[src/rtl/gift_shop_pkg.sv]
// Shared definitions for the day-2 range stream: ASCII codes, BCD field
// sizes, word layout and the packer FSM state encoding.
package gift_shop_pkg;

  localparam int DIGITS          = 10;
  localparam int BCD_W           = 4 * DIGITS;
  localparam int RANGE_W         = 2 * BCD_W;
  localparam int WORD_W          = 32;
  localparam int WORDS_PER_RANGE = 3;
  localparam int DIG_CNT_W       = $clog2(DIGITS + 1);

  // A range is {start, end}; word k is bits [32k+31:32k] of that 80-bit
  // value, zero-extended. So word0 = end[31:0],
  // word1 = {start[23:0], end[39:32]}, word2 = {16'h0, start[39:24]}.
  localparam int WORD0_LSB = 0;
  localparam int WORD1_LSB = WORD_W;
  localparam int WORD2_LSB = 2 * WORD_W;

  localparam logic [7:0] CH_0     = 8'h30;
  localparam logic [7:0] CH_9     = 8'h39;
  localparam logic [7:0] CH_DASH  = 8'h2D;
  localparam logic [7:0] CH_COMMA = 8'h2C;
  localparam logic [7:0] CH_LF    = 8'h0A;
  localparam logic [7:0] CH_CR    = 8'h0D;

  typedef enum logic [3:0] {
    S_START_DIG = 4'd0,
    S_START     = 4'd1,
    S_END_DIG   = 4'd2,
    S_END       = 4'd3,
    S_SEND0     = 4'd4,
    S_SEND1     = 4'd5,
    S_SEND2     = 4'd6,
    S_DONE      = 4'd7,
    S_ERROR     = 4'd8
  } state_t;

  function automatic logic is_digit(input logic [7:0] c);
    return (c >= CH_0) && (c <= CH_9);
  endfunction

  function automatic logic is_sep(input logic [7:0] c);
    return (c == CH_COMMA) || (c == CH_LF) || (c == CH_CR);
  endfunction

endpackage

[src/rtl/gift_shop_word_serializer.sv]
// Splits one 80-bit {start,end} range into three 32-bit words, low word
// first, over a valid/ready link. A word moves when o_valid & i_ready are
// both high on a clock edge; o_valid and o_data hold until that happens.
module gift_shop_word_serializer
  import gift_shop_pkg::*;
(
  input  logic               clk,
  input  logic               rst,
  input  logic               i_load,
  input  logic [RANGE_W-1:0] i_range,
  input  logic               i_ready,
  output logic [WORD_W-1:0]  o_data,
  output logic               o_valid,
  output logic               o_xfer
);

  logic [RANGE_W-1:0] r_buf;
  logic [1:0]         r_idx;
  logic               r_valid;
  logic               w_xfer;

  assign w_xfer  = r_valid & i_ready;
  assign o_xfer  = w_xfer;
  assign o_valid = r_valid;
  assign o_data  = r_valid ? r_buf[WORD_W-1:0] : '0;

  // Load a whole range, then shift one word out per accepted transfer.
  always_ff @(posedge clk) begin
    if (rst) begin
      r_buf   <= '0;
      r_idx   <= '0;
      r_valid <= 1'b0;
    end else if (i_load) begin
      r_buf   <= i_range;
      r_idx   <= '0;
      r_valid <= 1'b1;
    end else if (w_xfer) begin
      r_buf <= {{WORD_W{1'b0}}, r_buf[RANGE_W-1:WORD_W]};
      if (r_idx == 2'(WORDS_PER_RANGE - 1)) begin
        r_idx   <= '0;
        r_valid <= 1'b0;
      end else begin
        r_idx <= r_idx + 1'b1;
      end
    end
  end

endmodule

[src/rtl/gift_shop_range_packer.sv]
// Parses ASCII "a-b,c-d,...\n" text byte by byte into packed-BCD ranges and
// forwards each range as three 32-bit words to the gift-shop solver.
// Byte side: a byte moves when byte_valid & byte_ready on a clock edge.
// Word side: a word moves when valid_out & ready_in on a clock edge.
module gift_shop_range_packer
  import gift_shop_pkg::*;
#(
  parameter int COUNT_W = 16
) (
  input  logic               clk,
  input  logic               rst,
  input  logic [7:0]         byte_in,
  input  logic               byte_valid,
  input  logic               byte_last,
  output logic               byte_ready,
  output logic [WORD_W-1:0]  data_out,
  output logic               valid_out,
  input  logic               ready_in,
  output logic [COUNT_W-1:0] range_count,
  output logic               done,
  output logic               error,
  output logic [3:0]         dbg_state
);

  state_t               r_state, w_state_nxt;
  logic [BCD_W-1:0]     r_start, w_start_nxt;
  logic [BCD_W-1:0]     r_end, w_end_nxt;
  logic [DIG_CNT_W-1:0] r_digits, w_digits_nxt;
  logic                 r_last_seen, w_last_nxt;
  logic [COUNT_W-1:0]   r_count;
  logic                 w_load;
  logic                 w_count_inc;
  logic                 w_acc;
  logic                 w_ser_xfer;
  logic                 w_digit;
  logic                 w_sep;
  logic [BCD_W-1:0]     w_nib_ext;

  assign w_digit   = is_digit(byte_in);
  assign w_sep     = is_sep(byte_in);
  assign w_nib_ext = {{(BCD_W-4){1'b0}}, byte_in[3:0]};
  assign w_acc     = byte_valid & byte_ready;

  // Bytes are taken while parsing or draining after an error; never during
  // a send, after done, or while reset is held.
  assign byte_ready = !rst && ((r_state == S_START_DIG) || (r_state == S_START) ||
                               (r_state == S_END_DIG) || (r_state == S_END) ||
                               (r_state == S_ERROR));

  assign done        = (r_state == S_DONE);
  assign error       = (r_state == S_ERROR);
  assign range_count = r_count;
  assign dbg_state   = r_state;

  // State and field registers.
  always_ff @(posedge clk) begin
    if (rst) begin
      r_state     <= S_START_DIG;
      r_start     <= '0;
      r_end       <= '0;
      r_digits    <= '0;
      r_last_seen <= 1'b0;
      r_count     <= '0;
    end else begin
      r_state     <= w_state_nxt;
      r_start     <= w_start_nxt;
      r_end       <= w_end_nxt;
      r_digits    <= w_digits_nxt;
      r_last_seen <= w_last_nxt;
      if (w_count_inc) r_count <= r_count + 1'b1;
    end
  end

  // Parser next-state: digit accumulation, separators, byte_last and
  // launching the serializer with the just-completed range.
  always_comb begin
    w_state_nxt  = r_state;
    w_start_nxt  = r_start;
    w_end_nxt    = r_end;
    w_digits_nxt = r_digits;
    w_last_nxt   = r_last_seen;
    w_load       = 1'b0;
    w_count_inc  = 1'b0;
    case (r_state)
      S_START_DIG: if (w_acc) begin
        if (w_digit) begin
          w_start_nxt  = w_nib_ext;
          w_digits_nxt = DIG_CNT_W'(1);
          // A range cannot end on its first start digit.
          w_state_nxt  = byte_last ? S_ERROR : S_START;
        end else if (w_sep) begin
          if (byte_last) w_state_nxt = S_DONE;
        end else begin
          w_state_nxt = S_ERROR;
        end
      end
      S_START: if (w_acc) begin
        if (w_digit) begin
          if (r_digits == DIG_CNT_W'(DIGITS)) begin
            w_state_nxt = S_ERROR;
          end else begin
            w_start_nxt  = {r_start[BCD_W-5:0], byte_in[3:0]};
            w_digits_nxt = r_digits + 1'b1;
            if (byte_last) w_state_nxt = S_ERROR;
          end
        end else if (byte_in == CH_DASH) begin
          w_state_nxt = byte_last ? S_ERROR : S_END_DIG;
        end else begin
          w_state_nxt = S_ERROR;
        end
      end
      S_END_DIG: if (w_acc) begin
        if (w_digit) begin
          w_end_nxt    = w_nib_ext;
          w_digits_nxt = DIG_CNT_W'(1);
          if (byte_last) begin
            w_load      = 1'b1;
            w_last_nxt  = 1'b1;
            w_state_nxt = S_SEND0;
          end else begin
            w_state_nxt = S_END;
          end
        end else begin
          w_state_nxt = S_ERROR;
        end
      end
      S_END: if (w_acc) begin
        if (w_digit) begin
          if (r_digits == DIG_CNT_W'(DIGITS)) begin
            w_state_nxt = S_ERROR;
          end else begin
            w_end_nxt    = {r_end[BCD_W-5:0], byte_in[3:0]};
            w_digits_nxt = r_digits + 1'b1;
            if (byte_last) begin
              w_load      = 1'b1;
              w_last_nxt  = 1'b1;
              w_state_nxt = S_SEND0;
            end
          end
        end else if (w_sep) begin
          w_load      = 1'b1;
          w_last_nxt  = byte_last;
          w_state_nxt = S_SEND0;
        end else begin
          w_state_nxt = S_ERROR;
        end
      end
      S_SEND0: if (w_ser_xfer) w_state_nxt = S_SEND1;
      S_SEND1: if (w_ser_xfer) w_state_nxt = S_SEND2;
      S_SEND2: if (w_ser_xfer) begin
        w_count_inc = 1'b1;
        w_state_nxt = r_last_seen ? S_DONE : S_START_DIG;
      end
      S_DONE:  w_state_nxt = S_DONE;
      S_ERROR: w_state_nxt = S_ERROR;
      default: w_state_nxt = S_ERROR;
    endcase
  end

  gift_shop_word_serializer u_ser (
    .clk     (clk),
    .rst     (rst),
    .i_load  (w_load),
    .i_range ({w_start_nxt, w_end_nxt}),
    .i_ready (ready_in),
    .o_data  (data_out),
    .o_valid (valid_out),
    .o_xfer  (w_ser_xfer)
  );

endmodule

[config.mk]
export PLATFORM = ihp-sg13g2
export DESIGN_NAME = gift_shop_range_packer
export DESIGN_NICKNAME = d
export VERILOG_FILES = /design/src/rtl/gift_shop_pkg.sv /design/src/rtl/gift_shop_word_serializer.sv /design/src/rtl/gift_shop_range_packer.sv
export SDC_FILE = /design/constraint.sdc
export NUM_CORES = 1
export LEC_CHECK = 0
export BUFFER_PORTS_ARGS = -buffer_cell sg13g2_buf_2
export CORE_MARGIN = 20
export CORE_UTILIZATION = 54
export DETAILED_ROUTE_END_ITERATION = 16
export PLACE_DENSITY = 0.79
export SETUP_SLACK_MARGIN = 0.2
export SYNTH_ARGS = -nofsm -noshare
export SYNTH_HDL_FRONTEND = slang
export SYNTH_SLANG_ARGS = --single-unit
[constraint.sdc]
create_clock -name clk -period 1.3 [get_ports clk]
set_clock_uncertainty 0.1 [all_clocks]
set_input_delay 0.13 -clock clk [delete_from_list [all_inputs] [get_ports clk]]
set_output_delay 0.13 -clock clk [all_outputs]
set_load 0.01 [all_outputs]
== Word-level counts from Yosys, hierarchy flattened ==
Cells that the tools add are included.
Word-level totals
  register bits: 188
  bits of input ports: 13
  output and inout bits: 56
  word-level logic and storage cells: 136
Cells by class
  add/sub/neg operators: 3
  order comparisons: 2
  equal/unequal tests: 32
  multiplexer cells: 67
  bitwise operators: 2
  reductions and logical operators: 21
Operators by type and width (count)
  $mux 40: 10
  $mux 80: 2
  $pmux 40 s2: 2
  $mux 4: 26
  $mux 32: 1
  $pmux 4 s8: 1
  $mux 1: 19
  $add 16x1->16 const B: 1
  $eq 4x3->1 const B: 4
  $eq 8x4->1 const B: 2
  $eq 8x6->1 const B: 2
  $ne 2x1->1 const B: 7
  $ne 2x2->1 const B: 6
  $reduce_and 6->1: 2
  $reduce_and 10->1: 1
  $eq 4x2->1 const B: 2
  $eq 4x4->1 const B: 2
  $ge 8x6->1 const B: 1
  $le 8x6->1 const B: 1
  $ne 4x3->1 const B: 2
  $pmux 4 s2: 1
  $reduce_bool 2->1: 4
  $logic_or 1x1->1: 6
  $mux 3: 2
  14 further kinds: 20

== Logic depth before layout (Yosys ltp) ==
  word-level depth: 11
  depth in mapped cells: 10
  mapped depth without buffers: 6

== Cells and area by module ==
From an unflattened synthesis, not the netlist that was laid out.
Unflattened totals
  cell total of the unflattened synthesis: 1021
  area total of the unflattened synthesis: 17869.6 µm²
By module, submodules not included
  gift_shop_range_packer: instances 1, cells each 554, area an instance 9310.5 µm²
  gift_shop_word_serializer: instances 1, cells each 467, area an instance 8559.1 µm²

== Worst setup path after synthesis ==
No wires, ideal clock.
  path kind: register -> register
  start point: register r_state[2] (netlist: dbg_state[2])
  end point: register u_ser.r_buf[40]
  data arrival time: 1.226 ns
  path slack: -0.155 ns
  cell stages (with the launch flop): 11
  clock period less this slack: 1.455 ns
  path through: dfrbpq_1 -> buf_8 -> nor2_2 -> nand4_1 -> buf_4 -> nor4_2 -> o21ai_1 -> buf_4 -> buf_16 -> buf_16 -> o21ai_1
On the way
  longest elaborated chain between the ends: 10
  elaborated cells on any way between the ends: 19
Ends and longest elaborated chain
  from (decl): line gift_shop_range_packer.sv:25  | state_t r_state, w_state_nxt;
  from (signal assigned): line gift_shop_range_packer.sv:65  | r_state <= w_state_nxt;
  $eq 4x1->1 or $logic_not 4->1 (tied branches): line gift_shop_range_packer.sv:46, gift_shop_range_packer.sv:84
  $logic_or 1x1->1 (2 in series): line gift_shop_range_packer.sv:46  | assign byte_ready = !rst && ((r_state == S_START_DIG) || (r_state == S_START) ||
  $logic_or 1x1->1 (2 in series): line gift_shop_range_packer.sv:47  | (r_state == S_END_DIG) || (r_state == S_END) ||
  $logic_and 1x1->1: line gift_shop_range_packer.sv:46
  $and 1x1->1: line gift_shop_range_packer.sv:42  | assign w_acc = byte_valid & byte_ready;
  $mux 40 (tied with other cells): line gift_shop_range_packer.sv:97  | S_START: if (w_acc) begin
  $pmux 40 s2 or $pmux 1 s2 (tied branches): line gift_shop_range_packer.sv:84  | case (r_state)
  $mux 80 or $reduce_bool 2->1 (tied branches)
  to (signal assigned): line gift_shop_word_serializer.sv:34  | r_buf <= i_range;
  to (signal assigned): line gift_shop_word_serializer.sv:38  | r_buf <= {{WORD_W{1'b0}}, r_buf[RANGE_W-1:WORD_W]};
  to (decl): line gift_shop_word_serializer.sv:17  | logic [RANGE_W-1:0] r_buf;
Several ways; a longest one is shown, not always the timed one.
A chain may end at the register's enable or synchronous reset.

== Worst setup path in the final report ==
  start point: register r_digits[0]
  end point: register u_ser.r_buf[64]
On the way
  longest elaborated chain between the ends: 6
  elaborated cells on any way between the ends: 11
Ends and longest elaborated chain
  from (decl): line gift_shop_range_packer.sv:28  | logic [DIG_CNT_W-1:0] r_digits, w_digits_nxt;
  from (signal assigned): line gift_shop_range_packer.sv:68  | r_digits <= w_digits_nxt;
  $eq 4x4->1 *: line gift_shop_range_packer.sv:99, gift_shop_range_packer.sv:129
  $mux 40 or $mux 1 (tied branches): line gift_shop_range_packer.sv:99, gift_shop_range_packer.sv:129
  $mux 40 or $mux 1 (tied branches): line gift_shop_range_packer.sv:98, gift_shop_range_packer.sv:128
  $mux 40 or $mux 1 (tied branches): line gift_shop_range_packer.sv:97, gift_shop_range_packer.sv:127
  $pmux 40 s2 or $pmux 1 s2 (tied branches): line gift_shop_range_packer.sv:84
  $mux 80 or $reduce_bool 2->1 (tied branches)
Every way passes the cells marked *; elsewhere a longest branch is shown, timed or not.

==> flow_summary.ini <==
[critical_path]
cp_common_cell = buf_8
worstSetupEndpointType = flop
crit_fanout = 7
startpoint_type = flop
r2r_start = r_digits[0]
crit_start = r_digits[0]
critical_path.max_stage_delay_ps = 200
path_cells = nand2b_1 > nor4_2 > buf_8 > or4_1 > buf_8 > nor2b_2 > a22oi_1 > o21ai_1
critPathSlowestCell = o21ai_1
arrival_ps = 1730
crit_required_ps = 1410
crit_type = flop to flop

[sta]
hold_viol_final = 0
timing.final.ws_setup_ps = -323
rsz0062_at_grt = true
tns_ps = -30650
holdWs_ps = 55.6
tightest_slew_ps = 300
slew_headroom_pct = 88.0
setup_violations = 215
timing.final.crit_share_pct = 125
report.final.slew_viol_count = 0
drv_fanout = 1
max_freq_mhz = 616
fin_crit_ps = 1620

[clock_network]
numCtsBuffers = 49
cts_max_level = 5
clock-sinks = 188
clockBufferDepth = 3
cts_tree = built
cts.clk_slew.worst_paths_ps = 30
clk_latency_ps = 380
clockRootBuffer = buf_8

[floorplan]
start_util_pct = 55.9
die_h_um = 216
die_area_sq_um = 46500
die_w_um = 216
rows = 45
taps = 0
ios = 69
core-area_sq_um = 29800

[run_status]
status = finished with violations
violations = fanout limit, setup timing

[layout]
area_growth_pct = 46.7
drive_gt1_share_pct = 27.9
seq_area_sq_um = 9220
fillers = 874
insertedDiodeCount = 0
final_cell_mix = tiehi, dfrbpq_1, buf_1
finish.instance_area_sq_um = 24400
layout.nets = 1408
stdcell_count = 1399
final_common_cell = tiehi
fin_util_pct = 81.9
multi_input_area_sq_um = 6640

[power_and_ir_drop]
share_seq_of_total_power_pct = 55.4
power.switching_mw = 2.38
p_per_area_nw_per_um2 = 581
combPwrFrac_pct = 4.8
clkPwrFrac_pct = 39.9
swShare_pct = 16.7
internal_power_mw = 11.8
leakage_nw = 614
ir_drop_mv = 13.9

[global_route]
track_usage_pct = 11.5
antenna_found_initial = 0
gr-total-overflow = 0
grt_pass1_wl_um = 60300
grt_pass1_vias = 8258
grt_max_degree = 17

[route]
vias = 9300
dr.pass1.iters = 5
routed_via_density = 6.65
wire_per_inst_um = 34.7
drtIter0Drc = 1063
drc = 0
ant_nets = 0
routed_wl_um = 48600

[placement]
port_buffers = 68
dp_hpwl_um = 25400
postPlaceCellArea_sq_um = 19700
dp_cells = 1252
gp_congestion = 0.513

[yosys]
synth_area_leaders = dfrbpq_1, mux2_1, a22oi_1
synth.distinct_cells = 36
netlist_area_sq_um = 16600
synth_seq_area_share_pct = 55.3
synth_cells = 879
synth-seq-cells = 188
syn_avg_cell_area_sq_um = 18.9
yosys_warnings = 1
synth_ff_type = dfrbpq_1
synth_top_cell_by_area = dfrbpq_1
yosys.area.top_type_share_pct = 55.3

[worst_hold_path]
hp-class = input pin to flop
hp-start = byte_in[3]

[job]
maxCapViolations = 0
## per-stage QoR
stage	power (mW)	setup slack, ps
final	14.2	-323
after global routing	14.5	-399
after CTS	13.9	-121
after detailed placement	8.34	-281
after global placement	8.34	-216
after floorplan	8.20	-110
## metal layers
metal	up-vias	routed length (um)	track usage (%)
Metal5	-	166	0
Metal4	26	6590	0.912
Metal3	790	17700	15.9
Metal2	4419	24100	30.9
Metal1	4065	-	-
## registers in the layout, summed over array words and instances (netlist names)
| register | cells |
|---|---|
| range_count | 16 |
| dbg_state | 4 |
| u_ser.o_valid | 1 |
| u_ser.r_buf | 80 |
| r_last_seen | 1 |
| u_ser.r_idx | 2 |
| r_start | 40 |
| r_end | 40 |
| r_digits | 4 |
## cell type report
| cell class | instances | area share, % |
|---|---|---|
| Multi-Input combinational cell | 600 | 27.2 |
| Sequential cell | 188 | 37.8 |
| Clock buffer | 51 | 6.22 |
| Tie cell | 188 | 5.59 |
| Timing Repair Buffer | 349 | 22.7 |
| Clock inverter | 4 | 0.0892 |
| Inverter | 19 | 0.446 |
## cell families after synthesis
family | count (synthesis) | share of synthesized area (%)
simple gates | 335 | 17.7
flops | 188 | 55.3
compound gates | 178 | 10.8
buf+inv | 90 | 7.00
mux | 71 | 7.74
xor+xnor | 16 | 1.40
other cells | 1 | 0.0436
## cells in the mapped netlist (5+ instances only)
library cell	number
buf_16	6
buf_8	13
nor4_1	6
dfrbpq_1	188
and2_1	71
buf_1	27
or2_1	5
buf_2	14
buf_4	11
nand2b_1	11
nor4_2	5
nor2_2	15
o21ai_1	69
nand4_1	8
nor2_1	95
inv_1	19
nor2b_1	8
a21oi_1	20
xnor2_1	5
a22oi_1	82
nor3_1	15
mux2_1	71
xor2_1	11
nand2_1	63
nand3_1	18
## repair_timing
action                                  CTS  global route
endpoints found under the setup margin  223           227
endpoints found under the hold margin    13             0
pin swaps                                54            63
hold buffers                              5             0
gates resized for setup                 159           118
setup buffers                            46            41
## worst max-delay path, delay by kind of cell, from the launching register on
| kind | cells | cell delay [ps] |
|---|---|---|
| AOI/OAI and AO/OA | 2 | 380 |
| buffers and inverters | 2 | 220 |
| and+or+nand+nor | 4 | 570 |
| DFF | 1 | 180 |
## path summary, 6_finish.rpt
kind                           to  slack (ps)  depth (start not counted)
setup / recovery  u_ser.r_buf[64]        -320                          8
hold / removal         r_start[3]          60                          5
setup reg to reg  u_ser.r_buf[64]        -320                          8
hold reg to reg   u_ser.r_buf[48]         230                          2
## power by group through the flow
stage | clock, mW | combinational (mW) | sequential (mW)
after floorplan | 0 | 0.265 | 7.93
after global placement | 0 | 0.410 | 7.93
after detailed placement | 0 | 0.413 | 7.93
after CTS | 5.51 | 0.526 | 7.86
after global routing | 5.91 | 0.716 | 7.86
final | 5.66 | 0.675 | 7.86
No activity file was read; power rests on OpenSTA's default activity.
